===== config.mk =====
export PLATFORM = asap7
export DESIGN_NAME = writeback_buffer
export DESIGN_NICKNAME = d
export VERILOG_FILES = /design/src/rtl/wb_pkg.sv /design/src/rtl/wb_fifo.sv /design/src/rtl/writeback_buffer.sv
export SDC_FILE = /design/constraint.sdc
export NUM_CORES = 1
export LEC_CHECK = 0
export BUFFER_PORTS_ARGS = -buffer_cell BUFx2_ASAP7_75t_R
export CAP_MARGIN = 20
export CORE_AREA = 1.5 1.5 22.8 23
export CORNER = WC
export DETAILED_ROUTE_END_ITERATION = 10
export DIE_AREA = 0 0 24.3 24.5
export GPL_TIMING_DRIVEN = 1
export SYNTH_ARGS = -nofsm -noshare
export SYNTH_HDL_FRONTEND = slang
export SYNTH_SLANG_ARGS = --single-unit
export TNS_END_PERCENT = 1

===== constraint.sdc =====
# times in ps, capacitances in fF
create_clock -name i_clk_w -period 1310 [get_ports i_clk_w]
set_clock_uncertainty 20 [all_clocks]
set_input_delay 196.5 -clock i_clk_w [delete_from_list [all_inputs] [get_ports i_clk_w]]
set_output_delay 196.5 -clock i_clk_w [all_outputs]
set_load 0.5 [all_outputs]

===== src/rtl/wb_pkg.sv =====
//------------------------------------------------------------------------------
// Module  : wb_pkg
// Brief   : Shared types and constants for the register-file writeback buffer.
// Revision: 1.0 - initial release
//------------------------------------------------------------------------------
`default_nettype none

package wb_pkg;

  localparam logic [3:0] REG_PC    = 4'd15;
  localparam int         NUM_REGS  = 16;
  localparam int         WB_DATA_W = 32;

  typedef struct packed {
    logic                 live;
    logic [3:0]           addr;
    logic [WB_DATA_W-1:0] data;
  } wb_req_t;

  function automatic logic [NUM_REGS-1:0] addr_onehot(input logic [3:0] addr);
    logic [NUM_REGS-1:0] v;
    v       = '0;
    v[addr] = 1'b1;
    return v;
  endfunction

endpackage

`default_nettype wire


===== src/rtl/wb_fifo.sv =====
//------------------------------------------------------------------------------
// Module  : wb_fifo
// Brief   : Load queue with per-entry live bit, address-match kill and a
//           pending-destination bitmap built from live entries.
// Revision: 1.0 - initial release
//------------------------------------------------------------------------------
`default_nettype none

module wb_fifo
  import wb_pkg::*;
#(
  parameter  int DEPTH  = 4,
  parameter  int DATA_W = WB_DATA_W,
  localparam int PTR_W  = $clog2(DEPTH),
  localparam int CNT_W  = $clog2(DEPTH + 1)
) (
  input  logic                i_clk_w,
  input  logic                i_rst_n_w,
  input  logic                i_push_w,
  input  wb_req_t             i_push_req_w,
  input  logic                i_pop_w,
  input  logic                i_kill_w,
  input  logic [3:0]          i_kill_addr_w,
  output wb_req_t             o_head_w,
  output logic [CNT_W-1:0]    o_count_w,
  output logic [NUM_REGS-1:0] o_live_mask_w
);

  wb_req_t          r_mem [DEPTH];
  logic [PTR_W-1:0] r_head;
  logic [PTR_W-1:0] r_tail;
  logic [CNT_W-1:0] r_count;

  // Popping clears the live bit so vacated slots never leak into the mask.
  always_ff @(posedge i_clk_w or negedge i_rst_n_w) begin
    if (!i_rst_n_w) begin
      for (int i = 0; i < DEPTH; i++) r_mem[i] <= '0;
      r_head  <= '0;
      r_tail  <= '0;
      r_count <= '0;
    end else begin
      if (i_kill_w) begin
        for (int i = 0; i < DEPTH; i++) begin
          if (r_mem[i].addr == i_kill_addr_w) r_mem[i].live <= 1'b0;
        end
      end
      if (i_pop_w) begin
        r_mem[r_head].live <= 1'b0;
        r_head             <= r_head + PTR_W'(1);
      end
      if (i_push_w) begin
        r_mem[r_tail] <= i_push_req_w;
        r_tail        <= r_tail + PTR_W'(1);
      end
      case ({i_push_w, i_pop_w})
        2'b10:   r_count <= r_count + CNT_W'(1);
        2'b01:   r_count <= r_count - CNT_W'(1);
        default: r_count <= r_count;
      endcase
    end
  end

  always_comb begin
    o_live_mask_w = '0;
    for (int i = 0; i < DEPTH; i++) begin
      if (r_mem[i].live) o_live_mask_w = o_live_mask_w | addr_onehot(r_mem[i].addr);
    end
  end

  assign o_head_w  = r_mem[r_head];
  assign o_count_w = r_count;

endmodule

`default_nettype wire


===== src/rtl/writeback_buffer.sv =====
//------------------------------------------------------------------------------
// Module  : writeback_buffer
// Brief   : Merges ALU results and queued load data into one registered
//           register-file write stream; R15 goes to a PC-write strobe.
//           Optional macro WB_LOAD_BYPASS_EN: idle-path loads skip the queue.
// Revision: 1.0 - initial release
//------------------------------------------------------------------------------
`default_nettype none

module writeback_buffer
  import wb_pkg::*;
#(
  parameter  int DEPTH  = 4,
  parameter  int DATA_W = WB_DATA_W,
  localparam int CNT_W  = $clog2(DEPTH + 1)
) (
  input  logic                i_clk_w,
  input  logic                i_rst_n_w,
  input  logic                i_alu_valid_w,
  input  logic [3:0]          i_alu_addr_w,
  input  logic [DATA_W-1:0]   i_alu_data_w,
  input  logic                i_ld_valid_w,
  output logic                o_ld_ready_w,
  input  logic [3:0]          i_ld_addr_w,
  input  logic [DATA_W-1:0]   i_ld_data_w,
  output logic                o_reg_write_w,
  output logic [3:0]          o_write_addr_w,
  output logic [DATA_W-1:0]   o_write_data_w,
  output logic                o_pc_write_w,
  output logic [DATA_W-1:0]   o_pc_data_w,
  output logic [NUM_REGS-1:0] o_pending_mask_w,
  output logic [CNT_W-1:0]    o_count_w
);

  logic              w_ld_fire;
  logic              w_bypass;
  logic              w_push;
  logic              w_pop;
  logic              w_q_empty;
  wb_req_t           w_head;
  wb_req_t           w_push_req;
  wb_req_t           w_sel;

  logic              r_reg_write;
  logic [3:0]        r_write_addr;
  logic [DATA_W-1:0] r_write_data;
  logic              r_pc_write;
  logic [DATA_W-1:0] r_pc_data;

  assign o_ld_ready_w = (o_count_w < CNT_W'(DEPTH));
  assign w_ld_fire    = i_ld_valid_w && o_ld_ready_w;
  assign w_q_empty    = (o_count_w == '0);

`ifdef WB_LOAD_BYPASS_EN
  assign w_bypass = !i_alu_valid_w && w_q_empty && w_ld_fire;
`else
  assign w_bypass = 1'b0;
`endif

  assign w_push = w_ld_fire && !w_bypass;
  assign w_pop  = !i_alu_valid_w && !w_q_empty;

  // A same-cycle load to the ALU's destination is older, so it enters already dead.
  assign w_push_req = '{live: !(i_alu_valid_w && (i_alu_addr_w == i_ld_addr_w)),
                        addr: i_ld_addr_w,
                        data: i_ld_data_w};

  wb_fifo #(
    .DEPTH  (DEPTH),
    .DATA_W (DATA_W)
  ) u_fifo (
    .i_clk_w       (i_clk_w),
    .i_rst_n_w     (i_rst_n_w),
    .i_push_w      (w_push),
    .i_push_req_w  (w_push_req),
    .i_pop_w       (w_pop),
    .i_kill_w      (i_alu_valid_w),
    .i_kill_addr_w (i_alu_addr_w),
    .o_head_w      (w_head),
    .o_count_w     (o_count_w),
    .o_live_mask_w (o_pending_mask_w)
  );

  always_comb begin
    w_sel = '0;
    if (i_alu_valid_w) begin
      w_sel = '{live: 1'b1, addr: i_alu_addr_w, data: i_alu_data_w};
    end else if (!w_q_empty) begin
      w_sel = w_head;
    end else if (w_bypass) begin
      w_sel = '{live: 1'b1, addr: i_ld_addr_w, data: i_ld_data_w};
    end
  end

  always_ff @(posedge i_clk_w or negedge i_rst_n_w) begin
    if (!i_rst_n_w) begin
      r_reg_write  <= 1'b0;
      r_write_addr <= '0;
      r_write_data <= '0;
      r_pc_write   <= 1'b0;
      r_pc_data    <= '0;
    end else begin
      r_reg_write <= w_sel.live && (w_sel.addr != REG_PC);
      r_pc_write  <= w_sel.live && (w_sel.addr == REG_PC);
      if (w_sel.live && (w_sel.addr != REG_PC)) begin
        r_write_addr <= w_sel.addr;
        r_write_data <= w_sel.data;
      end
      if (w_sel.live && (w_sel.addr == REG_PC)) r_pc_data <= w_sel.data;
    end
  end

  assign o_reg_write_w  = r_reg_write;
  assign o_write_addr_w = r_write_addr;
  assign o_write_data_w = r_write_data;
  assign o_pc_write_w   = r_pc_write;
  assign o_pc_data_w    = r_pc_data;

endmodule

`default_nettype wire

==> results of run 1 <==
sequential cells by signal (all words and copies together), names as in the netlist:
register / cells
o_write_addr_w: 4
u_fifo.o_count_w: 3
u_fifo.r_tail: 2
u_fifo.r_head: 2
o_write_data_w: 32
o_pc_write_w: 1
o_pc_data_w: 32
o_reg_write_w: 1
u_fifo.r_mem: 148
per-layer routing:
metal | share of wire, % | wire (um) | vias to the layer above | GRT usage (%)
M7 | 0 | 0 | - | 0
M6 | 0 | 0 | 0 | 0
M5 | 3.5 | 150 | 0 | 1.84
M4 | 10 | 442 | 98 | 1.98
M3 | 44 | 1910 | 799 | 15.7
M2 | 42 | 1820 | 7147 | 22.2
M1 | - | - | 4619 | -
cells in the mapped netlist (all sizes together):
master and instances:
AND3 61, AOI21 100, OA211 66, AO22 1
OAI22 1, AO21 145, XOR2 17, AO222 1
OR2 7, AO221 18, OA21 39, BUF 83
OR3 3, NAND2 79, AO211 8, XNOR2 10
DFFASRHQN 225, AND4 4, AO32 16, INV 166
AND5 5, OAI21 4, NOR2 68, OR4 4
TIEHI 1, AND2 123
path summary, 6_finish.rpt:
kind | slack (ps) | endpoint | cells past startpoint | startpoint
worst max-delay path | 572 | o_write_addr_w[2]$_DFFE_PN0P_ | 8 | u_fifo.r_head[0]$_DFFE_PN0P_
worst min-delay path | 64 | o_write_addr_w[3]$_DFFE_PN0P_ | 1 | o_write_addr_w[3]$_DFFE_PN0P_
worst max register to register | 572 | o_write_addr_w[2]$_DFFE_PN0P_ | 8 | u_fifo.r_head[0]$_DFFE_PN0P_
worst min register to register | 64 | o_write_addr_w[3]$_DFFE_PN0P_ | 1 | o_write_addr_w[3]$_DFFE_PN0P_
max in group asynchronous | 948 | u_fifo.r_mem[97]$_DFFE_PN0P_ | 2 | i_rst_n_w
min in group asynchronous | 75 | o_pc_data_w[13]$_DFFE_PN0P_ | 1 | i_rst_n_w
area by class of cell:
cell class                      count  share of cell area (%)
Clock buffer                       19                    2.37
Clock inverter                      6                   0.299
Inverter                          166                    3.57
Multi-Input combinational cell    780                    38.5
Sequential cell                   225                    41.6
Tap cell                          158                    2.25
Tie cell                          225                    4.80
Timing Repair Buffer              183                    6.65
logic make-up (layout without fill, tap and decap cells):
| group | Yosys count | after routing |
|---|---|---|
| other | 1 | 225 |
| and+or+nand+nor | 354 | 354 |
| AOI/OAI and AO/OA | 399 | 399 |
| xor gates and xnor gates | 27 | 27 |
| DFF | 225 | 225 |
| buffers and inverters | 249 | 374 |
worst max-delay path, stage by stage, from the launching register on:
cell and delay [ps]:
DFFASRHQNx1 94, BUFx3 115, INVx2 75, AO211x2 49, AO221x1 51, AO22x2 57, NAND2x2 75, BUFx2 129
AOI21x1 34
power groups by stage:
stage          Combinational [mW]  Sequential, mW  Clock, mW
3_5_place_dp                0.423           0.338          0
5_1_grt                     0.447           0.340      0.127
4_1_cts                     0.424           0.335      0.123
2_1_floorplan               0.359           0.326          0
6_report                    0.423           0.335      0.120
3_3_place_gp                0.419           0.338          0
==> impl_metrics.csv, run 1 <==
group,metric,value,unit
pwr,p_switching,0.312,mW
setup_path,startpoint_type,"register",
global_route,grt.overflow.total,0,
sta,setup_slack,572,ps
sta,slew_headroom,15.5,%
detailed_routing,viasPerCell,7.19,
final_layout,regArea,85.3,um^2
global_route,first_global_vias,11115,
synth,synth_xor_xnor_area_share,2.42,%
detailed_routing,dr.pass1.iters,4,
cts,cts_setup_buffers,0,
setup_path,critPathMaxFanout,52,
pwr,total_power,0.878,mW
floorplan,die_area,595,um^2
sta,tns,0,ps
setup_path,worstPathRequired,1396,ps
final_layout,area_growth,14.8,%
flow_run,maxCapViolations,0,
cts,cts_hold_buf,0,
cts,cts-buffers-inserted,15,
sta,setup_viol,0,
sta,worstMarginPinSlew,270,ps
sta,fmax,1.36,GHz
place,place_area,200,um^2
final_layout,diodes,0,
final_layout,multi_input_area,79.0,um^2
floorplan,die_x,24.3,um
detailed_routing,vias,12663,
pwr,power_frac_seq,38.2,%
pwr,leakage,1790,nW
pwr,p_comb_share,48.1,%
final_layout,drive_gt1_share,30.3,%
sta,post-route-min-period,738,ps
pwr,ir_worst_vdd,1.52,mV
sta,hold_viol_final,0,
pwr,p_per_area,4280,mW/mm^2
setup_path,crit_arrival,824,ps
sta,whs,64.2,ps
global_route,grt_max_degree,94,
cts,cts.sinks,225,
sta,rsz0062_at_grt,"no",
final_layout,nFillCells,2357,
place,place_ws,557,ps
sta,finalCritPeriodShare,56.3,%
synth,synth_compound_area_share,24.2,%
pwr,switching_share,35.6,%
synth,ys_seq_area_share,47.7,%
detailed_routing,ant_nets,0,
synth,synthTopCellsByArea,"DFFASRHQNx1 (48%), AO21x1 (7.1%), AOI21x1 (6.5%)",
floorplan,die_h,24.5,um
global_route,grt_usage,8.46,%
final_layout,mostFrequentLayoutCells,"DFFASRHQNx1 (225), TIEHIx1 (225), BUFx2 (177), INVx1 (162), AO21x1 (145)",
synth,netlist_instances,1255,
cts,root_buffer,"BUFx8",
final_layout,final_area,205,um^2
pwr,pwr-share-clk,13.7,%
cts,insertion_delay,120,ps
cts,clk_path_buf_depth,3,
status,status,"complete, no violations",
final_layout,layout.cells.non_filler,1762,
setup_path,crit_type,"register to register",
synth,synth_comb_area_leader,"compound AO/OA/AOI/OAI gates",
synth,yosysWarnings,1,
place,dp.cells,1737,
floorplan,core-area,454,um^2
synth,synth_adder_area_share,0,%
synth,synth_largest_area_cell,"DFFASRHQNx1",
synth,synth_top_area_share,47.7,%
synth,ys_ff_latch,225,
global_route,grt_pass1_wl,6460,um
cts,h-tree-depth,1,
floorplan,rows,79,
cts,clk_pin_slew,23,ps
pwr,internal_power,0.564,mW
final_layout,post-route-util,45.2,%
place,portBuffers,165,
synth,avgSynthCellArea,0.142,um^2
floorplan,ios,166,
setup_path,worstSetupEndpointType,"register",
synth,synth-simple-area-share,17.5,%
worst_hold_path,hold_path_class,"register to register",
detailed_routing,routed_wl,4330,um
synth,synth.distinct_cells,34,
detailed_routing,drtIter0Drc,321,
place,dpl.hpwl,2970,um
synth,synthesis.area,179,um^2
detailed_routing,routedWlPerCell,2.46,um
cts,cts_tree,"built",
detailed_routing,drc,0,
place,gp_congestion,0.562,
floorplan,start_util,39.4,%
final_layout,finish.net_count,1672,
sta,slew_viol_final,0,
cts,post_cts_resize_count,0,
(Power assumes the default switching activity.)
==> run 2: changes to the inputs <==
ABC_AREA = 1   (was default)
CORE_AREA = 1.5 1.5 23.5 23.7   (was 1.5 1.5 22.8 23)
DIE_AREA = 0 0 25 25.2   (was 0 0 24.3 24.5)
clock period = 605 ps   (was 1310 ps; I/O delays follow)
==> run 2 against run 1 <==
Compared with the run above:
- the run now ends with hold timing unresolved
- clock power rose by 130%
- non-clock buffer count up 67
- cell area is 7.9% higher
- synthesized cell count rose by 9.7%
- final cell count up 9.9%
- via count is 9.6% higher
- global-route usage is 0.14 points higher
- first-iteration DRC count increased by 1.2%
- utilization is 0.85 points higher
- sequential share of layout area decreased by 3.1 points
- die area increased by 5.8%
- setup slack worse by 560 ps
- critical endpoint is now o_pending_mask_w[4]
- highest routed layer unchanged
==> impl_metrics.csv, run 2 <==
group,metric,value,unit
final_layout,mostFrequentLayoutCells,"BUFx2 (228), DFFASRHQNx1 (225), TIEHIx1 (225), INVx1 (181), NOR2x1 (121)",
synth,synthesis.area,190,um^2
floorplan,rows,81,
place,portBuffers,165,
floorplan,core-area,481,um^2
synth,yosysMostFrequentCell,"DFFASRHQNx1",
final_layout,area_growth,16.4,%
status,violations,"hold timing",
detailed_routing,drtIter0Drc,325,
cts,h-tree-depth,1,
final_layout,regArea,85.3,um^2
setup_path,critPathMaxFanout,11,
pwr,p_comb_share,52.5,%
pwr,p_per_area,9220,mW/mm^2
setup_path,r2r-start,"u_fifo.r_head[0]$_DFFE_PN0P_",
global_route,first_global_vias,12337,
pwr,switching_share,40.7,%
synth,async_flop_share,100,%
sta,worstMarginPinSlew,246,ps
sta,rsz0062_at_grt,"no",
final_layout,nFillCells,2514,
setup_path,worstPathRequired,494,ps
final_layout,layout.cells.non_filler,1937,
final_layout,diodes,0,
synth,netlist_instances,1377,
sta,post-route-min-period,588,ps
detailed_routing,dr.pass1.iters,4,
synth,synthTopCellsByArea,"DFFASRHQNx1 (45%), OAI21x1 (6.6%), NOR2x1 (5.6%)",
setup_path,startpoint,"u_fifo.r_mem[34]$_DFFE_PN0P_",
cts,cts_setup_buffers,0,
worst_hold_path,hold_path_class,"primary input to asynchronous set/reset pin",
synth,ys_ff_latch,225,
synth,ys_seq_area_share,44.8,%
detailed_routing,viasPerCell,7.16,
cts,post_cts_resize_count,0,
pwr,leakage,2030,nW
pwr,total_power,2.04,mW
final_layout,multi_input_area,87.8,um^2
cts,cts_tree,"built",
cts,cts.sinks,225,
cts,clk_path_buf_depth,3,
sta,slew_headroom,23.2,%
floorplan,die_h,25.2,um
setup_path,worstSetupEndpointType,"output port",
floorplan,die_area,630,um^2
cts,cts_hold_buf,37,
global_route,grt_pass1_wl,7070,um
pwr,ir_worst_vdd,4.78,mV
detailed_routing,routedWlPerCell,2.39,um
pwr,pwr-share-clk,13.3,%
final_layout,top_register,"u_fifo.r_mem",
synth,yosysWarnings,1,
final_layout,post-route-util,46.1,%
synth,synth-main-ff-cell,"DFFASRHQNx1",
setup_path,crit_type,"register to output port",
pwr,power_frac_seq,34.2,%
final_layout,largest_reg_flops,148,
global_route,grt_usage,8.60,%
synth,synth_top_area_share,44.8,%
detailed_routing,vias,13874,
synth,synth_common_cells,"DFFASRHQNx1 (225), INVx1 (182), NOR2x1 (121)",
cts,cts-buffers-inserted,15,
sta,finalCritPeriodShare,97.2,%
sta,whs,-0.853,ps
sta,setup_viol,0,
sta,fmax,1.70,GHz
sta,hold_viol_final,1,
cts,root_buffer,"BUFx8",
status,status,"finished with violations",
flow_run,maxCapViolations,0,
sta,tns,0,ps
floorplan,ios,166,
final_layout,drive_gt1_share,23.2,%
detailed_routing,ant_nets,0,
synth,avgSynthCellArea,0.138,um^2
place,gp_congestion,0.592,
pwr,internal_power,1.21,mW
floorplan,start_util,39.6,%
cts,clk_pin_slew,22,ps
detailed_routing,drc,0,
synth,synth_largest_area_cell,"DFFASRHQNx1",
final_layout,finish.net_count,1842,
setup_path,crit_arrival,477,ps
place,dp.cells,1874,
floorplan,die_x,25,um
sta,slew_viol_final,0,
pwr,p_switching,0.832,mW
detailed_routing,routed_wl,4620,um
global_route,grt.overflow.total,0,
place,dpl.hpwl,3320,um
setup_path,startpoint_type,"register",
cts,insertion_delay,122,ps
synth,synth.distinct_cells,34,
global_route,grt_max_degree,89,
final_layout,mostFrequentLayoutCell,"BUFx2",
[run 2: per-stage QoR]
| stage | setup WS [ps] | area [um^2] |
|---|---|---|
| global placement | 49.4 | 213 |
| floorplan | 92.0 | 200 |
| detailed placement | 42.9 | 213 |
| CTS | 20.3 | 221 |
| global route | 5.78 | 221 |
| finish | 16.9 | 221 |
[run 2: per-layer routing]
metal	global-route usage [%]	up-vias	wire length [um]
M1	-	5086	-
M7	0	-	0
M4	1.82	109	440
M5	1.54	0	133
M6	0	0	0
M3	16.4	844	2120
M2	22.5	7835	1930
[run 2: path summary, 6_finish.rpt]
kind / to / slack (ps) / cells past startpoint
min in group i_clk_w: o_pc_data_w[7]$_DFFE_PN0P_ / 6 / 5
setup / recovery: o_pending_mask_w[4] / 17 / 5
hold / removal: o_write_data_w[31]$_DFFE_PN0P_ / -0.9 / 2
setup reg to reg: o_write_data_w[13]$_DFFE_PN0P_ / 30 / 8
max in group asynchronous: u_fifo.r_mem[51]$_DFFE_PN0P_ / 349 / 3
hold reg to reg: o_pc_data_w[16]$_DFFE_PN0P_ / 74 / 3
[run 2: area by class of cell]
cell class	instances	area share, %
clock inverter	4	0.184
inverter	187	3.77
clock buffer	22	2.43
tie	225	4.45
timing repair buffer	250	8.84
tap	162	2.13
sequential	225	38.5
multi-input combinational	862	39.7
[run 2: cells by family (layout without fill, tap and decap cells)]
group	Yosys count	in the layout	synth area share [%]
compound gates	318	318	18.1
xor+xnor	15	15	1.26
buf+inv	289	463	8.99
flops	225	225	44.8
other cells	1	225	0.0230
simple gates	529	529	26.7
[run 2: power by group through the flow]
stage / registers (mW) / logic, mW / clock network (mW)
6_report: 0.698 / 1.07 / 0.272
5_1_grt: 0.708 / 1.13 / 0.285
4_1_cts: 0.698 / 1.08 / 0.275
3_5_place_dp: 0.704 / 1.07 / 0
3_3_place_gp: 0.703 / 1.06 / 0
2_1_floorplan: 0.687 / 0.890 / 0
[run 2: worst max-delay path, cell delays in order (launching register included)]
cell and delay [ps]:
DFFASRHQNx1 102, BUFx2 58, INVx1 59, AND3x1 43, OR4x1 63, BUFx2 33
==> run 3: changes to the inputs <==
BUFFER_PORTS_ARGS = -buffer_cell BUFx4_ASAP7_75t_R   (was -buffer_cell BUFx2_ASAP7_75t_R)
==> run 3 against run 2 <==
Compared with the run above:
- the run now ends clean
- sequential power hardly changed
- sequential cell count stayed put
- via count is 0.31% lower
- setup slack better by 0.20 ps
- register-to-register slack hardly changed
- wire length is 0.35% higher
- combinational power is 6% higher
- clock power hardly changed
- critical path type unchanged
==> impl_metrics.csv, run 3 (synthesis gave the netlist of run 2 again) <==
group,metric,value,unit
cts,cts.sinks,225,
pwr,power_frac_seq,33.2,%
setup_path,crit_type,"register to output port",
place,dpl.hpwl,3290,um
setup_path,crit_arrival,477,ps
flow_run,maxCapViolations,0,
cts,cts_tree,"built",
detailed_routing,routedWlPerCell,2.39,um
detailed_routing,dr.pass1.iters,4,
global_route,grt_usage,8.74,%
final_layout,mostFrequentLayoutCells,"DFFASRHQNx1 (225), TIEHIx1 (225), INVx1 (175), BUFx4 (164), NOR2x1 (121)",
place,portBuffers,165,
cts,cts-buffers-inserted,15,
global_route,grt_max_degree,69,
sta,fmax,1.70,GHz
floorplan,die_x,25,um
final_layout,nFillCells,2504,
global_route,grt_pass1_wl,7120,um
setup_path,critPathMaxFanout,4,
final_layout,diodes,0,
pwr,switching_share,39.9,%
pwr,pwr-share-clk,13.1,%
setup_path,worstSetupEndpointType,"output port",
sta,setup_viol,0,
final_layout,final_area,227,um^2
worst_hold_path,whs_path_depth,2,
pwr,p_comb_share,53.7,%
pwr,p_switching,0.837,mW
cts,h-tree-depth,1,
sta,hold_viol_final,0,
floorplan,core-area,481,um^2
place,gp_congestion,0.579,
worst_hold_path,worstHoldEndpoint,"u_fifo.r_mem[69]$_DFFE_PN0P_",
detailed_routing,drtIter0Drc,245,
final_layout,largest_reg_flops,148,
sta,post-route-min-period,588,ps
floorplan,rows,81,
floorplan,ios,166,
pwr,leakage,2200,nW
worst_hold_path,hold_path_class,"primary input to register",
status,status,"complete, no violations",
global_route,first_global_vias,12380,
final_layout,area_growth,19.1,%
cts,clk_pin_slew,23,ps
detailed_routing,routed_wl,4640,um
final_layout,top_register,"u_fifo.r_mem",
detailed_routing,viasPerCell,7.13,
sta,worstMarginPinSlew,215,ps
setup_path,rrSetupSlack,29,ps
cts,clk_path_buf_depth,3,
global_route,grt.overflow.total,0,
detailed_routing,drc,0,
final_layout,finish.net_count,1844,
sta,rsz0062_at_grt,"no",
sta,finalCritPeriodShare,97.2,%
floorplan,die_h,25.2,um
setup_path,worstPathRequired,494,ps
pwr,ir_worst_vdd,5.33,mV
place,place_area,218,um^2
cts,insertion_delay,122,ps
sta,slew_headroom,32.7,%
final_layout,post-route-util,47.1,%
cts,root_buffer,"BUFx8",
worst_hold_path,hold_start,"i_ld_addr_w[0]",
detailed_routing,vias,13831,
floorplan,die_area,630,um^2
sta,slew_viol_final,0,
floorplan,start_util,39.6,%
setup_path,startpoint_type,"register",
setup_path,r2r_cells,9,
cts,cts_setup_buffers,0,
pwr,internal_power,1.26,mW
sta,tns,0,ps
final_layout,drive_gt1_share,23.7,%
detailed_routing,ant_nets,0,
setup_path,r2r-start,"u_fifo.r_head[0]$_DFFE_PN0P_",
setup_path,rr_endpoint,"o_write_addr_w[2]$_DFFE_PN0P_",
pwr,p_per_area,9250,mW/mm^2
run 3: layer usage:
layer	share of wire, %	vias up	wire length [um]	GRT usage (%)
M7	0	-	0	0
M6	0	0	0	0
M5	3.7	0	171	2.00
M4	9.9	132	459	2.30
M3	45	800	2080	16.1
M2	42	7809	1930	22.7
M1	-	5090	-	-
run 3: repair_timing:
item / CTS / global route
hold buffers: 35 / 1
gates resized for setup: 1 / 9
hold endpoints to repair: 207 / 1
endpoints found under the setup margin: 2 / 39
run 3: worst max path at each step:
stage / slack [ps] / endpoint / startpoint / cells past startpoint
after global routing: 3 / o_pending_mask_w[8] / u_fifo.r_mem[146]$_DFFE_PN0P_ / 5
after detailed placement: 27 / o_write_addr_w[2]$_DFFE_PN0P_ / u_fifo.r_head[0]$_DFFE_PN0P_ / 9
after global placement: 35 / o_write_addr_w[2]$_DFFE_PN0P_ / u_fifo.r_head[0]$_DFFE_PN0P_ / 9
final: 17 / o_pending_mask_w[15] / u_fifo.r_mem[70]$_DFFE_PN0P_ / 6
after CTS: 0.5 / o_pending_mask_w[5] / u_fifo.r_mem[34]$_DFFE_PN0P_ / 5
after floorplan: 92 / o_write_data_w[27]$_DFFE_PN0P_ / u_fifo.r_head[0]$_DFFE_PN0P_ / 12
run 3: critical path, stage by stage (launching register included):
cell         delay [ps]
DFFASRHQNx1         118
BUFx2                54
INVx1                27
AND3x2               57
AND3x1               42
OR4x1                26
BUFx4                33
run 3: cell type report:
cell class / count / area [um^2] / area share (%)
multi-input combinational: 862 / 87.8 / 38.8
sequential: 225 / 85.3 / 37.6
timing repair buffer: 252 / 24.6 / 10.8
tie: 225 / 9.84 / 4.34
inverter: 187 / 8.43 / 3.72
clock buffer: 21 / 5.38 / 2.37
tap: 162 / 4.72 / 2.08
clock inverter: 5 / 0.539 / 0.238
run 3: power groups by stage:
| stage | registers [mW] | clock network [mW] | logic, mW |
|---|---|---|---|
| 2_1_floorplan | 0.687 | 0 | 0.890 |
| 3_3_place_gp | 0.701 | 0 | 1.12 |
| 3_5_place_dp | 0.701 | 0 | 1.12 |
| 4_1_cts | 0.696 | 0.280 | 1.13 |
| 5_1_grt | 0.706 | 0.290 | 1.19 |
| 6_report | 0.695 | 0.275 | 1.13 |
run 3: stage by stage:
stage          setup slack [ps]  power [mW]  hold WS, ps  instances
2_1_floorplan              92.0        1.58         42.5       1601
3_3_place_gp               35.0        1.82         74.8       1877
3_5_place_dp               27.1        1.82         75.7       1877
4_1_cts                   0.519        2.10         1.91       1938
5_1_grt                    2.68        2.19        0.893       1939
6_report                   17.1        2.10         5.53       1939
